This design was run with a modified .lib file in place of the original IHP SG13G2 PDK's. Gate delays, capacitances and power were changed (see the excerpt below), so these are not the results of the original IHP SG13G2. The PDK's .lef, .gds and wire RC files are unchanged.

[src/rtl/zl_reset_pkg.sv]
// Shared definitions for the staged reset sequencer.
//   seq_state_t : sequencer state encoding (ASSERT=0, RELEASE=1, DONE=2)
//   CAUSE_*     : last_cause codes ({sw, ext} bit order)
//   max_int     : elaboration-time helper for counter sizing
//   cause_code  : maps the two request sources onto a cause code
package zl_reset_pkg;

  typedef enum logic [1:0] {
    ST_ASSERT  = 2'd0,
    ST_RELEASE = 2'd1,
    ST_DONE    = 2'd2
  } seq_state_t;

  localparam logic [1:0] CAUSE_NONE = 2'b00;
  localparam logic [1:0] CAUSE_EXT  = 2'b01;
  localparam logic [1:0] CAUSE_SW   = 2'b10;
  localparam logic [1:0] CAUSE_BOTH = 2'b11;

  function automatic int max_int(input int a, input int b);
    return (a > b) ? a : b;
  endfunction

  function automatic logic [1:0] cause_code(input logic sw, input logic ext);
    logic [1:0] code;
    case ({sw, ext})
      2'b01:   code = CAUSE_EXT;
      2'b10:   code = CAUSE_SW;
      2'b11:   code = CAUSE_BOTH;
      default: code = CAUSE_NONE;
    endcase
    return code;
  endfunction

endpackage

[src/rtl/zl_reset_seq_chk.sv]
// Property checker for the reset sequencer's internal invariants.
//   clk, rst   : sequencer clock and block reset
//   cnt, idx   : sequencer counters
//   out_rst_n  : staged reset outputs
//   seq_done   : completion flag
module zl_reset_seq_chk #(
  parameter int N_OUT   = 4,
  parameter int CNT_W   = 5,
  parameter int IDX_W   = 3,
  parameter int CNT_MAX = 16
) (
  input logic             clk,
  input logic             rst,
  input logic [CNT_W-1:0] cnt,
  input logic [IDX_W-1:0] idx,
  input logic [N_OUT-1:0] out_rst_n,
  input logic             seq_done
);

  localparam int TW = N_OUT + 1;

  logic [TW-1:0] therm;
  assign therm = {1'b0, out_rst_n};

  // A thermometer word 2^k-1 has no bit in common with its successor.
  a_thermometer: assert property (@(posedge clk) disable iff (rst)
    ((therm & (therm + TW'(1))) == '0));

  a_cnt_bound: assert property (@(posedge clk) disable iff (rst)
    (cnt <= CNT_W'(CNT_MAX)));

  a_idx_bound: assert property (@(posedge clk) disable iff (rst)
    (idx <= IDX_W'(N_OUT)));

  a_done_all_released: assert property (@(posedge clk) disable iff (rst)
    (seq_done == (&out_rst_n)));

endmodule

[src/rtl/zl_sync_ff.sv]
// Multi-flop synchronizer for a single-bit asynchronous input.
//   clk : sampling clock
//   rst : synchronous active-high reset, loads every stage with RST_VAL
//   d   : asynchronous input
//   q   : synchronized output (last stage)
module zl_sync_ff #(
  parameter int   STAGES  = 2,
  parameter logic RST_VAL = 1'b0
) (
  input  logic clk,
  input  logic rst,
  input  logic d,
  output logic q
);

  logic [STAGES-1:0] chain;

  // Shift the input through the chain; reset fills it with RST_VAL.
  always_ff @(posedge clk) begin
    if (rst) begin
      chain <= {STAGES{RST_VAL}};
    end else begin
      chain <= {chain[STAGES-2:0], d};
    end
  end

  assign q = chain[STAGES-1];

endmodule

[src/rtl/zl_reset_seq.sv]
// Staged reset sequencer. Holds all outputs asserted while any request is
// present and for HOLD_CYCLES request-free cycles afterwards, then releases
// out_rst_n one bit at a time, STAGE_GAP cycles apart, bit 0 first.
//   clk        : sole clock
//   rst        : synchronous active-high block reset
//   ext_rst_n  : asynchronous active-low external reset request
//   sw_rst_req : synchronous active-high software reset request
//   out_rst_n  : active-low staged resets (thermometer-coded)
//   seq_done   : high once every stage is released
//   last_cause : 01 ext, 10 sw, 11 both, for the most recent request
module zl_reset_seq
  import zl_reset_pkg::*;
#(
  parameter int N_OUT       = 4,
  parameter int SYNC_STAGES = 2,
  parameter int HOLD_CYCLES = 16,
  parameter int STAGE_GAP   = 8
) (
  input  logic             clk,
  input  logic             rst,
  input  logic             ext_rst_n,
  input  logic             sw_rst_req,
  output logic [N_OUT-1:0] out_rst_n,
  output logic             seq_done,
  output logic [1:0]       last_cause
);

  localparam int CNT_MAX = max_int(HOLD_CYCLES, STAGE_GAP);
  localparam int CNT_W   = $clog2(CNT_MAX + 1);
  localparam int IDX_W   = $clog2(N_OUT + 1);
  localparam logic [CNT_W-1:0] HOLD_LAST = CNT_W'(HOLD_CYCLES - 1);
  localparam logic [CNT_W-1:0] GAP_LAST  = CNT_W'(STAGE_GAP - 1);
  localparam logic [IDX_W-1:0] IDX_LAST  = IDX_W'(N_OUT - 1);
  localparam bit               SINGLE    = (N_OUT == 1);

  logic             ext_sync;
  logic             ext_req;
  logic             req_active;

  seq_state_t       state;
  seq_state_t       state_next;
  logic [CNT_W-1:0] cnt;
  logic [CNT_W-1:0] cnt_next;
  logic [IDX_W-1:0] idx;
  logic [IDX_W-1:0] idx_next;
  logic [N_OUT-1:0] out_next;
  logic             done_next;
  logic [1:0]       cause_next;

  // Block reset forces the chain to 0, i.e. an active external request,
  // so the hold count cannot start until ext_rst_n has been seen high
  // through the whole chain.
  zl_sync_ff #(
    .STAGES  (SYNC_STAGES),
    .RST_VAL (1'b0)
  ) u_sync (
    .clk (clk),
    .rst (rst),
    .d   (ext_rst_n),
    .q   (ext_sync)
  );

  assign ext_req    = ~ext_sync;
  assign req_active = ext_req | sw_rst_req;

  // State, counters and all outputs are registered here.
  always_ff @(posedge clk) begin
    if (rst) begin
      state      <= ST_ASSERT;
      cnt        <= '0;
      idx        <= '0;
      out_rst_n  <= '0;
      seq_done   <= 1'b0;
      last_cause <= CAUSE_NONE;
    end else begin
      state      <= state_next;
      cnt        <= cnt_next;
      idx        <= idx_next;
      out_rst_n  <= out_next;
      seq_done   <= done_next;
      last_cause <= cause_next;
    end
  end

  // Next-state, counter and output logic.
  always_comb begin
    state_next = state;
    cnt_next   = cnt;
    idx_next   = idx;
    out_next   = out_rst_n;
    done_next  = seq_done;
    cause_next = last_cause;

    if (req_active) begin
      // Any request restarts the sequence from scratch, whatever the state.
      state_next = ST_ASSERT;
      cnt_next   = '0;
      idx_next   = '0;
      out_next   = '0;
      done_next  = 1'b0;
      cause_next = cause_code(sw_rst_req, ext_req);
    end else begin
      case (state)
        ST_ASSERT: begin
          out_next  = '0;
          done_next = 1'b0;
          if (cnt == HOLD_LAST) begin
            cnt_next    = '0;
            idx_next    = IDX_W'(1);
            out_next[0] = 1'b1;
            if (SINGLE) begin
              state_next = ST_DONE;
              done_next  = 1'b1;
            end else begin
              state_next = ST_RELEASE;
            end
          end else begin
            cnt_next = cnt + CNT_W'(1);
          end
        end

        ST_RELEASE: begin
          if (cnt == GAP_LAST) begin
            cnt_next = '0;
            idx_next = idx + IDX_W'(1);
            // idx always names the lowest still-asserted bit, so setting it
            // keeps the word thermometer-coded.
            for (int k = 0; k < N_OUT; k++) begin
              if (IDX_W'(k) == idx) begin
                out_next[k] = 1'b1;
              end else begin
                out_next[k] = out_rst_n[k];
              end
            end
            if (idx == IDX_LAST) begin
              state_next = ST_DONE;
              done_next  = 1'b1;
            end else begin
              state_next = ST_RELEASE;
            end
          end else begin
            cnt_next = cnt + CNT_W'(1);
          end
        end

        ST_DONE: begin
          cnt_next  = '0;
          out_next  = '1;
          done_next = 1'b1;
        end

        default: begin
          state_next = ST_ASSERT;
          cnt_next   = '0;
          idx_next   = '0;
          out_next   = '0;
          done_next  = 1'b0;
        end
      endcase
    end
  end

  zl_reset_seq_chk #(
    .N_OUT   (N_OUT),
    .CNT_W   (CNT_W),
    .IDX_W   (IDX_W),
    .CNT_MAX (CNT_MAX)
  ) u_chk (
    .clk       (clk),
    .rst       (rst),
    .cnt       (cnt),
    .idx       (idx),
    .out_rst_n (out_rst_n),
    .seq_done  (seq_done)
  );

endmodule

[config.mk]
export PLATFORM = ihp-sg13g2
export DESIGN_NAME = zl_reset_seq
export DESIGN_NICKNAME = d
export VERILOG_FILES = /design/src/rtl/zl_reset_pkg.sv /design/src/rtl/zl_reset_seq_chk.sv /design/src/rtl/zl_sync_ff.sv /design/src/rtl/zl_reset_seq.sv
export SDC_FILE = /design/constraint.sdc
export NUM_CORES = 1
export LEC_CHECK = 0
export BUFFER_PORTS_ARGS = -buffer_cell sg13g2_buf_2
export CAP_MARGIN = 20
export CORE_AREA = 18 18 81 84
export DETAILED_ROUTE_END_ITERATION = 16
export DIE_AREA = 0 0 99 102
export GPL_TIMING_DRIVEN = 0
export LIB_FILES = /design/modified/sg13g2_stdcell_typ_1p20V_25C.lib
export MAX_ROUTING_LAYER = Metal4
export PLACE_DENSITY_LB_ADDON = 0.05
export SYNTH_ARGS = -nofsm -noshare
export SYNTH_HDL_FRONTEND = slang
export SYNTH_SLANG_ARGS = --single-unit
[constraint.sdc]
create_clock -name clk -period 1.58 [get_ports clk]
set_clock_uncertainty 0.1 [all_clocks]
set_input_delay 0.158 -clock clk [delete_from_list [all_inputs] [get_ports clk]]
set_output_delay 0.158 -clock clk [all_outputs]
set_load 0.005 [all_outputs]
[ihp-sg13g2_excerpts/config.mk]
# Excerpt of ihp-sg13g2/config.mk
# The design's config.mk overrides what is set with ?=.
export DONT_USE_CELLS += \
sg13g2_lgcp_1 \
sg13g2_sighold \
sg13g2_slgcp_1 \
sg13g2_dfrbp_2
export CORE_MARGIN ?= 17.5
export PLACE_DENSITY ?= 0.65
export MIN_ROUTING_LAYER    ?= Metal2
export MAX_ROUTING_LAYER    ?= Metal5
[ihp-sg13g2_excerpts/tech.lef]
# Excerpt of ihp-sg13g2/lef/sg13g2_tech.lef
LAYER Metal2
  TYPE ROUTING ;
  DIRECTION VERTICAL ;
  PITCH 0.48 ;
  WIDTH 0.20 ;
END Metal2
LAYER Metal3
  TYPE ROUTING ;
  DIRECTION HORIZONTAL ;
  PITCH 0.42 ;
  WIDTH 0.20 ;
END Metal3
LAYER Metal4
  TYPE ROUTING ;
  DIRECTION VERTICAL ;
  PITCH 0.48 ;
  WIDTH 0.20 ;
END Metal4
LAYER Metal5
  TYPE ROUTING ;
  DIRECTION HORIZONTAL ;
  PITCH 0.42 ;
  WIDTH 0.20 ;
END Metal5
# Excerpt of ihp-sg13g2/lef/sg13g2_stdcell.lef
SITE CoreSite
  CLASS CORE ;
  SIZE 0.48 BY 3.78 ;
END CoreSite
[ihp-sg13g2_excerpts/setRC.tcl]
# Excerpt of ihp-sg13g2/setRC.tcl
# Resistance in kohm and capacitance in pF, per um of wire. Final timing uses extracted values instead.
set_layer_rc -layer Metal2 -resistance 2.53519E-03 -capacitance 1.69121E-04
set_layer_rc -layer Metal3 -resistance 1.54329E-03 -capacitance 1.82832E-04
set_layer_rc -layer Metal4 -resistance 6.31424E-04 -capacitance 1.66454E-04
set_layer_rc -layer Metal5 -resistance 6.84051E-04 -capacitance 8.57431E-05
set_wire_rc -signal -resistance 2.07259E-03 -capacitance 1.73072E-04
set_wire_rc -clock -resistance 2.48603E-03 -capacitance 1.44812E-04
[ihp-sg13g2_excerpts/modified/cells.lib]
/* modified .lib: these are not the original PDK's values */
/* An excerpt, not the whole library; the values are the modified ones that the flow read. It holds,
   for a selection of cell families, the type with the most instances after synthesis. It also
   covers part of the worst setup path after synthesis. Some of that path's arcs have their delay
   table, with only the index points near the path's slews and loads. Where several tables fit an
   arc's edges, the slowest sets its delay; tables that set no delay on this path are left out.
   Further tables are examples, with their first few index points only. Everything else is left out.
   */
/* /design/modified/sg13g2_stdcell_typ_1p20V_25C.lib (modified) */
library (sg13g2_stdcell_typ_1p20V_25C) {
  delay_model : table_lookup;
  capacitive_load_unit (1,pf);
  leakage_power_unit : "1pW";
  time_unit : "1ns";
  voltage_unit : "1V";
  input_threshold_pct_fall : 50;
  input_threshold_pct_rise : 50;
  nom_voltage : 1.2;
  output_threshold_pct_fall : 50;
  output_threshold_pct_rise : 50;
  slew_lower_threshold_pct_fall : 20;
  slew_lower_threshold_pct_rise : 20;
  slew_upper_threshold_pct_fall : 80;
  slew_upper_threshold_pct_rise : 80;
  power_lut_template (POWER_7x7ds1) {
    variable_1 : input_transition_time;
    variable_2 : total_output_net_capacitance;
  }
  lu_table_template (TIMING_DELAY_7x7ds1) {
    variable_1 : input_net_transition;
    variable_2 : total_output_net_capacitance;
  }
  power_lut_template (passive_POWER_7x1ds1) {
    variable_1 : input_transition_time;
  }
  cell (sg13g2_a21oi_1) {
    area : 9.072;
    cell_leakage_power : 54.949;
    pin (Y) {
      direction : "output";
      function : "!((A1*A2)+B1)";
      internal_power () {
        related_pin : "B1";
        rise_power (POWER_7x7ds1) {
          index_1 ("0.0186, 0.0966, 0.174");
          index_2 ("0.001, 0.0234");
          values ( \
            "0.0015213, 0.00182483", \
            "0.00148097, 0.00165601", \
            "0.00158544, 0.00160408" \
          );
        }
      }
    }
    pin (A1) {
      direction : "input";
      capacitance : 0.0030742;
    }
    pin (A2) {
      direction : "input";
      capacitance : 0.00311048;
    }
    pin (B1) {
      direction : "input";
      capacitance : 0.00293586;
    }
  }
  cell (sg13g2_a221oi_1) {
    area : 14.5152;
    pin (Y) {
      direction : "output";
      function : "!((A1*A2)+(B1*B2)+C1)";
      timing () {
        related_pin : "B2";
        timing_sense : negative_unate;
        timing_type : combinational;
        when : "(A1 * !A2 * B1 * !C1)";
        cell_rise (TIMING_DELAY_7x7ds1) {
          index_1 ("0.0186, 0.0966, 0.174");
          index_2 ("0.001, 0.0234, 0.039");
          values ( \
            "0.103043, 0.294624, 0.426387", \
            "0.130816, 0.324086, 0.456169", \
            "0.151189, 0.349767, 0.48201" \
          );
        }
      }
    }
    pin (A1) {
      direction : "input";
      capacitance : 0.00302588;
    }
    pin (A2) {
      direction : "input";
      capacitance : 0.00306252;
    }
    pin (B1) {
      direction : "input";
      capacitance : 0.00298302;
    }
    pin (B2) {
      direction : "input";
      capacitance : 0.003081;
    }
    pin (C1) {
      direction : "input";
      capacitance : 0.00291302;
    }
  }
  cell (sg13g2_and2_1) {
    area : 9.072;
    cell_leakage_power : 111.464;
    pin (X) {
      direction : "output";
      function : "(A*B)";
      timing () {
        related_pin : "A";
        timing_sense : positive_unate;
        timing_type : combinational;
        cell_rise (TIMING_DELAY_7x7ds1) {
          index_1 ("0.0186, 0.0966");
          index_2 ("0.001, 0.0234");
          values ( \
            "0.0815459, 0.166151", \
            "0.121139, 0.206941" \
          );
        }
      }
    }
    pin (A) {
      direction : "input";
      capacitance : 0.00231373;
    }
    pin (B) {
      direction : "input";
      capacitance : 0.00230787;
    }
  }
  cell (sg13g2_buf_1) {
    area : 7.2576;
    cell_leakage_power : 97.079;
    pin (X) {
      direction : "output";
      function : "A";
    }
    pin (A) {
      direction : "input";
      capacitance : 0.00153911;
    }
  }
  cell (sg13g2_buf_4) {
    area : 14.5152;
    pin (X) {
      direction : "output";
      function : "A";
      timing () {
        related_pin : "A";
        timing_sense : positive_unate;
        timing_type : combinational;
        cell_fall (TIMING_DELAY_7x7ds1) {
          index_1 ("0.0966, 0.174");
          index_2 ("0.001, 0.0936");
          values ( \
            "0.1288, 0.212921", \
            "0.160637, 0.247449" \
          );
        }
      }
    }
    pin (A) {
      direction : "input";
      capacitance : 0.00251746;
    }
  }
  cell (sg13g2_dfrbpq_1) {
    area : 48.9888;
    cell_leakage_power : 500.306;
    pin (Q) {
      direction : "output";
      function : "IQ";
      timing () {
        related_pin : "CLK";
        timing_sense : non_unate;
        timing_type : rising_edge;
        cell_rise (TIMING_DELAY_7x7ds1) {
          index_1 ("0.0186, 0.0966");
          index_2 ("0.001, 0.0234, 0.039");
          values ( \
            "0.276672, 0.392154, 0.468823", \
            "0.343173, 0.459673, 0.536547" \
          );
        }
      }
    }
    pin (CLK) {
      direction : "input";
      capacitance : 0.00216035;
      internal_power () {
        rise_power (passive_POWER_7x1ds1) {
          index_1 ("0.0186, 0.0966");
          values ( \
            "0.00673855, 0.0065029" \
          );
        }
      }
    }
    pin (D) {
      direction : "input";
      capacitance : 0.0011073;
    }
    pin (RESET_B) {
      direction : "input";
      capacitance : 0.00396759;
    }
    ff (IQ,IQN) {
      clear : "RESET_B'";
      clocked_on : "CLK";
      next_state : "D";
    }
  }
  cell (sg13g2_inv_1) {
    area : 5.4432;
    cell_leakage_power : 40.9521;
    pin (Y) {
      direction : "output";
      function : "!(A)";
      timing () {
        related_pin : "A";
        timing_sense : negative_unate;
        timing_type : combinational;
        cell_rise (TIMING_DELAY_7x7ds1) {
          index_1 ("0.0186, 0.0966");
          index_2 ("0.001, 0.0234, 0.039");
          values ( \
            "0.0265285, 0.109517, 0.165297", \
            "0.0513851, 0.164319, 0.222321" \
          );
        }
      }
    }
    pin (A) {
      direction : "input";
      capacitance : 0.00220794;
    }
  }
  cell (sg13g2_mux2_1) {
    area : 18.144;
    cell_leakage_power : 130.56;
    pin (X) {
      direction : "output";
      function : "(!S*A0)+(S*A1)";
      timing () {
        related_pin : "S";
        timing_sense : negative_unate;
        timing_type : combinational;
        when : "(A0 * !A1)";
        cell_fall (TIMING_DELAY_7x7ds1) {
          index_1 ("0.0966, 0.174, 0.3294");
          index_2 ("0.001, 0.0234");
          values ( \
            "0.287227, 0.397455", \
            "0.322754, 0.432786", \
            "0.373716, 0.483904" \
          );
        }
      }
    }
    pin (A0) {
      direction : "input";
      capacitance : 0.00247469;
    }
    pin (A1) {
      direction : "input";
      capacitance : 0.0025673;
    }
    pin (S) {
      direction : "input";
      capacitance : 0.00449478;
    }
  }
  cell (sg13g2_nand2_1) {
    area : 7.2576;
    cell_leakage_power : 49.5598;
    pin (Y) {
      direction : "output";
      function : "!(A*B)";
      internal_power () {
        related_pin : "B";
        rise_power (POWER_7x7ds1) {
          index_1 ("0.0186, 0.0966, 0.174");
          index_2 ("0.001, 0.0234");
          values ( \
            "0.00180306, 0.00193944", \
            "0.00166205, 0.00181361", \
            "0.00176959, 0.00175661" \
          );
        }
      }
    }
    pin (A) {
      direction : "input";
      capacitance : 0.0024819;
    }
    pin (B) {
      direction : "input";
      capacitance : 0.00256118;
    }
  }
  cell (sg13g2_nand3_1) {
    area : 9.072;
    pin (Y) {
      direction : "output";
      function : "!(A*B*C)";
      timing () {
        related_pin : "C";
        timing_sense : negative_unate;
        timing_type : combinational;
        cell_fall (TIMING_DELAY_7x7ds1) {
          index_1 ("0.0966, 0.174, 0.3294");
          index_2 ("0.001, 0.0234, 0.039");
          values ( \
            "0.128484, 0.346833, 0.491646", \
            "0.154828, 0.387784, 0.534505", \
            "0.191036, 0.457915, 0.613089" \
          );
        }
      }
    }
    pin (A) {
      direction : "input";
      capacitance : 0.0024766;
    }
    pin (B) {
      direction : "input";
      capacitance : 0.00258816;
    }
    pin (C) {
      direction : "input";
      capacitance : 0.00256209;
    }
  }
  cell (sg13g2_nor2_1) {
    area : 7.2576;
    cell_leakage_power : 65.5096;
    pin (Y) {
      direction : "output";
      function : "!(A+B)";
    }
    pin (A) {
      direction : "input";
      capacitance : 0.00243254;
    }
    pin (B) {
      direction : "input";
      capacitance : 0.00233525;
    }
  }
  cell (sg13g2_nor4_1) {
    area : 10.8864;
    pin (Y) {
      direction : "output";
      function : "!(A+B+C+D)";
      timing () {
        related_pin : "D";
        timing_sense : negative_unate;
        timing_type : combinational;
        cell_rise (TIMING_DELAY_7x7ds1) {
          index_1 ("0.0186, 0.0966, 0.174");
          index_2 ("0.001, 0.0234");
          values ( \
            "0.123319, 0.589383", \
            "0.165631, 0.633457", \
            "0.198495, 0.680343" \
          );
        }
      }
    }
    pin (A) {
      direction : "input";
      capacitance : 0.0023894;
    }
    pin (B) {
      direction : "input";
      capacitance : 0.0024024;
    }
    pin (C) {
      direction : "input";
      capacitance : 0.00237786;
    }
    pin (D) {
      direction : "input";
      capacitance : 0.00226607;
    }
  }
  cell (sg13g2_o21ai_1) {
    area : 9.072;
    cell_leakage_power : 98.7792;
    pin (Y) {
      direction : "output";
      function : "!((A1+A2)*B1)";
      timing () {
        related_pin : "A1";
        timing_sense : negative_unate;
        timing_type : combinational;
        cell_rise (TIMING_DELAY_7x7ds1) {
          index_1 ("0.0186, 0.0966, 0.174");
          index_2 ("0.001, 0.0234, 0.039");
          values ( \
            "0.0768677, 0.257171, 0.380632", \
            "0.109651, 0.294437, 0.418223", \
            "0.130967, 0.32633, 0.450569" \
          );
        }
      }
    }
    pin (A1) {
      direction : "input";
      capacitance : 0.00289953;
    }
    pin (A2) {
      direction : "input";
      capacitance : 0.00287292;
    }
    pin (B1) {
      direction : "input";
      capacitance : 0.00276028;
    }
  }
  cell (sg13g2_or2_1) {
    area : 9.072;
    cell_leakage_power : 80.4265;
    pin (X) {
      direction : "output";
      function : "(A+B)";
      timing () {
        related_pin : "A";
        timing_sense : positive_unate;
        timing_type : combinational;
        cell_rise (TIMING_DELAY_7x7ds1) {
          index_1 ("0.0186, 0.0966, 0.174");
          index_2 ("0.001, 0.0234");
          values ( \
            "0.0682037, 0.148033", \
            "0.113172, 0.193634", \
            "0.142171, 0.223685" \
          );
        }
      }
    }
    pin (A) {
      direction : "input";
      capacitance : 0.00244406;
    }
    pin (B) {
      direction : "input";
      capacitance : 0.00227415;
    }
  }
  cell (sg13g2_tiehi) {
    area : 7.2576;
    cell_leakage_power : 51.6788;
    pin (L_HI) {
      direction : "output";
      function : "1";
    }
  }
  cell (sg13g2_xnor2_1) {
    area : 14.5152;
    cell_leakage_power : 188.924;
    pin (Y) {
      direction : "output";
      function : "!(A^B)";
      timing () {
        related_pin : "A";
        timing_sense : non_unate;
        timing_type : combinational;
        cell_rise (TIMING_DELAY_7x7ds1) {
          index_1 ("0.0186, 0.0966, 0.174");
          index_2 ("0.001, 0.0234");
          values ( \
            "0.0750666, 0.257253", \
            "0.113074, 0.301645", \
            "0.136685, 0.339986" \
          );
        }
      }
    }
    pin (A) {
      direction : "input";
      capacitance : 0.00567801;
    }
    pin (B) {
      direction : "input";
      capacitance : 0.00513919;
    }
  }
}
The following results are with the modified .lib, not the original.
== Use of the excerpt's cells after synthesis ==
{| class="wikitable"
|+ Instances and area
! library cell !! count !! total area (um^2)
|-
| dfrbpq_1 || 18 || 881.8
|-
| a21oi_1 || 10 || 90.7
|-
| nand2_1 || 9 || 65.3
|-
| nor2_1 || 8 || 58.1
|-
| buf_1 || 7 || 50.8
|-
| o21ai_1 || 6 || 54.4
|-
| inv_1 || 5 || 27.2
|-
| nor4_1 || 4 || 43.5
|-
| mux2_1 || 3 || 54.4
|-
| a221oi_1 || 3 || 43.5
|-
| or2_1 || 3 || 27.2
|-
| nand3_1 || 2 || 18.1
|-
| buf_4 || 1 || 14.5
|-
| xnor2_1 || 1 || 14.5
|-
| and2_1 || 1 || 9.1
|-
| tiehi || 1 || 7.3
|-
| types not in the excerpt (9) || 21 || 217.7
|-
| all cells || 103 || 1678.3
|}

== Worst setup path after synthesis, arc by arc ==
Ideal clock, no wire load.

* Path type: register -> register
* Launch clock arrival: 0.0000 ns

{| class="wikitable"
|+ Arcs
! library cell !! timing arc !! edge in and out !! input slew (ns) !! load (pF) !! arc delay (ns) !! arrival at the output (ns)
|-
| dfrbpq_1 || CLK to Q || rise to rise || 0.0000 || 0.0129 || 0.3220 || 0.3220
|-
| nand3_1 || C to Y || rise to fall || 0.1112 || 0.0047 || 0.1698 || 0.4919
|-
| buf_4 || A to X || fall to fall || 0.1131 || 0.0262 || 0.1587 || 0.6506
|-
| nor4_1 || D to Y || fall to rise || 0.0487 || 0.0045 || 0.2133 || 0.8639
|-
| mux2_1 || S to X || rise to fall || 0.2512 || 0.0030 || 0.3580 || 1.2218
|-
| a221oi_1 || B2 to Y || fall to rise || 0.0609 || 0.0011 || 0.1189 || 1.3408
|}

* Arrival: 1.3408 ns
* Required time: 1.2392 ns
* Setup slack: -0.1016 ns

The following results are with the modified .lib, not the original.
==> impl_metrics.py <==
metrics = {
    "layout": {
        "area_delta_synth_final_pct": 41.3,
        "share_of_final_layout_standard_cells_stronger_than_drive_strength_1_pct": 25.2,
        "diodes": 0,
        "fin_area_um2": 2370,
        "fin_nets": 167,
    },
    "status": {
        "outcome": "finished with violations",
        "violations_in_the_final_reports": "negative setup slack",
    },
    "detailed_routing": {
        "routed-via-count": 839,
        "drtIter0Drc": 131,
        "firstDrtPassIters": 4,
        "detail_route.drc_violations": 0,
        "vias_per_cell": 5.15,
        "avgRoutedWirePerCell_um": 19.2,
        "detail-route-antenna-nets": 0,
        "route.final.wire_length_um": 3130,
        "dr_wl_metal3_um": 1110,
        "routed-wl-metal4_um": 133,
        "wl_metal2_um": 1890,
    },
    "timing": {
        "worst_slew_pin_tran_ns": 0.335,
        "layout_setup_ws_ns": -0.293,
        "max_freq_ghz": 0.534,
        "fin_tns_setup_ns": -2.32,
        "hold-worst-slack_ns": 0.0153,
        "timing_hold_violations_final": 0,
        "slew_headroom_pct": 86.6,
        "finalSetupViolCount": 10,
        "slew_viol_final": 0,
        "drv_fanout": 0,
        "ratio_of_final_minimum_period_to_clock_period_pct": 119,
        "grt_setup_unrepaired": "true",
        "period_needed_ns": 1.87,
    },
    "worst_setup_path": {
        "endpoint_kind": "flop",
        "worst_r2r_startpoint": "cnt[1]$_SDFF_PP0_",
        "critical_path.startpoint": "cnt[1]$_SDFF_PP0_",
        "cp-start-kind": "flop",
        "ff2ff_setup_slack_ns": -0.29,
        "class_of_the_most_critical_setup_path": "flop to flop",
        "crit-reg2reg-capture": "state[0]$_SDFFE_PP0P_",
        "timing.critical_path.required_ns": 1.52,
        "critical_path_arrival_ns": 1.81,
        "reg2reg_depth": 9,
        "worstPathMaxFanout": 3,
    },
    "power": {
        "powerDensity_nw_per_um2": 227,
        "seq_power_share_pct": 70.1,
        "worst_ir_drop_vdd_uv": 2180,
        "p_leak_uw": 0.0987,
        "combPwrFrac_pct": 3.1,
        "intPower_uw": 443,
        "clock_power_share_pct": 26.8,
        "power.net_switching_uw": 95.1,
        "switching_fraction_of_total_power_pct": 17.7,
    },
    "synthesis": {
        "synth_cells": 103,
        "synth.lib_cells_used.distinct": 25,
        "synth.top_cells.by_area": "sg13g2_dfrbpq_1 53%, sg13g2_a21oi_1 5.4%, sg13g2_nand2_1 3.9%",
        "seq_area_frac_synth_pct": 52.5,
        "synth.largest_area_cell": "sg13g2_dfrbpq_1",
        "yosys_most_used_dff": "sg13g2_dfrbpq_1",
        "synthDominantCellAreaShare_pct": 52.5,
        "synth-seq-cells": 18,
        "postSynthAreaPerCell_um2": 16.3,
        "synth_top_cells_by_count": "18 x sg13g2_dfrbpq_1, 10 x sg13g2_a21oi_1, 9 x sg13g2_nand2_1, 8 x sg13g2_nor2_1, 7 x sg13g2_buf_1",
        "synth_most_common_cell": "sg13g2_dfrbpq_1",
        "mapped_cell_area_um2": 1680,
        "yosysWarningCount": 1,
    },
    "clocking": {
        "clock-root-buffer": "sg13g2_buf_2",
        "numClockSinks": 18,
        "ctsLongestPathBuffers": 2,
        "clock_input_transition_at_the_sequential_cells_of_the_worst_setup_and_hold_paths_ns": 0.06,
        "cts_inserted_buffers": 5,
        "tritoncts_clock_tree": "built",
        "insertion_delay_ns": 0.24,
        "htreeDepth": 2,
        "cts.hold.buffers_added": 0,
    },
    "grt": {
        "first_global_vias": 820,
        "grt_antenna_before_repair": 0,
        "groute.usage.overall_pct": 6.55,
        "gr-total-overflow": 0,
        "grt_pass1_wl_um": 5050,
        "pin_count_of_the_biggest_net_entering_global_routing": 9,
    },
    "hold_path": {
        "min_delay_worst_endpoint": "last_cause[0]$_SDFFE_PP0P_",
        "timing.hold.worst.class": "primary input to flop",
        "worstHoldPathCells": 2,
        "hold_path.startpoint": "rst",
    },
    "floorplan": {
        "well_tap_count": 0,
        "core_area_um2": 4010,
        "initial_core_util_pct": 41.9,
        "io-pin-count": 11,
        "die_width_um": 99,
        "rows": 17,
        "die-area_um2": 10100,
        "die-height_um": 102,
    },
    "placed_design": {
        "placement.cell_area_um2": 1930,
        "hpwl_after_detailed_placement_um": 2010,
        "finalWeightedCongestion": 0.559,
        "port-buffer-count": 10,
    },
    "flow_run": {
        "cap_violations": 0,
    },
}
-- worst max-delay path, stage by stage (launching register included) --
cell,delay [ns]
sg13g2_dfrbpq_2,0.36
sg13g2_nand3_1,0.19
sg13g2_buf_4,0.17
sg13g2_buf_16,0.10
sg13g2_buf_16,0.09
sg13g2_nor4_2,0.24
sg13g2_buf_2,0.18
sg13g2_buf_1,0.09
sg13g2_nand2b_1,0.10
sg13g2_a21oi_1,0.06
-- kinds of logic after synthesis --
family	count (synthesis)	share of synthesized area [%]
AO/OA/AOI/OAI	20	11.9
XOR/XNOR	2	1.73
AND/OR/NAND/NOR	45	24.1
multiplexers	3	3.24
buffers and inverters	14	6.05
flip-flops	18	52.5
other	1	0.432
-- final cells by class --
type / instances / area [µm²]
Fill cell: 225 / 1640
Clock inverter: 2 / 10.9
Buffer: 8 / 67.1
Sequential cell: 18 / 891
Multi-Input combinational cell: 70 / 753
Inverter: 5 / 27.2
Tie cell: 18 / 131
Clock buffer: 5 / 45.4
Timing Repair Buffer: 37 / 446
-- layer usage --
layer | GRT usage, % | vias to the layer above | share of wire (%)
Metal1 | - | 462 | -
Metal2 | 13.3 | 351 | 60
Metal3 | 6.43 | 26 | 35
Metal4 | 0 | 0 | 4.2
Metal5 | - | - | 0
-- cells in the final DEF, fill, tap and decap left out, drive strengths merged --
cell type / Yosys / layout
or2: 3 / 3
and2: 1 / 1
mux2: 3 / 3
nand2b: 6 / 6
nand2: 9 / 9
buf: 9 / 50
nor4: 5 / 5
a221oi: 3 / 3
xor2: 1 / 1
nor2: 8 / 8
nand3b: 1 / 1
tiehi: 1 / 18
inv: 5 / 7
nand3: 2 / 2
nor3: 4 / 4
nor2b: 6 / 6
a21oi: 10 / 10
o21ai: 6 / 6
dfrbpq: 18 / 18
a22oi: 1 / 1
xnor2: 1 / 1
-- power by group through the flow --
stage	sequential [µW]	clock (µW)	combinational, µW
after floorplan	384	0	7.07
after global placement	384	0	13.1
after detailed placement	384	0	13.8
after CTS	377	152	14.9
after global routing	376	175	19.3
final	378	144	16.6
-- metrics by stage --
| stage | utilization, % | std cells | worst slack [ns] | power [µW] |
|---|---|---|---|---|
| global route | 59.1 | 163 | -0.450 | 570 |
| CTS | 54.6 | 154 | -0.244 | 544 |
| floorplan | - | 120 | -0.0153 | 391 |
| finish | 59.1 | 163 | -0.293 | 538 |
| detailed placement | 48.2 | 134 | -0.420 | 398 |
| global placement | 47.5 | 130 | -0.207 | 397 |
-- how the worst max path moves through the flow --
stage	endpoint	slack, ns	cells after the start
after floorplan	idx[1]$_SDFFE_PP0P_	-0.02	5
after global placement	idx[2]$_SDFFE_PP0P_	-0.21	5
after detailed placement	idx[2]$_SDFFE_PP0P_	-0.42	6
after CTS	idx[1]$_SDFFE_PP0P_	-0.24	6
after global routing	state[0]$_SDFFE_PP0P_	-0.45	9
final	state[0]$_SDFFE_PP0P_	-0.29	9
-- flip-flops by register name, indices dropped and copies added (netlist names) --
| signal | cells |
|---|---|
| state | 2 |
| last_cause | 2 |
| u_sync.chain | 2 |
| idx | 3 |
| out_rst_n | 4 |
| cnt | 5 |
-- timing repair --
| action | CTS | global route |
|---|---|---|
| gates cloned | 0 | 0 |
| resized for setup | 16 | 13 |
| setup buffers | 13 | 14 |
| endpoints found under the setup margin | 13 | 14 |
| pin swaps | 11 | 9 |
(Power assumes the default switching activity.)
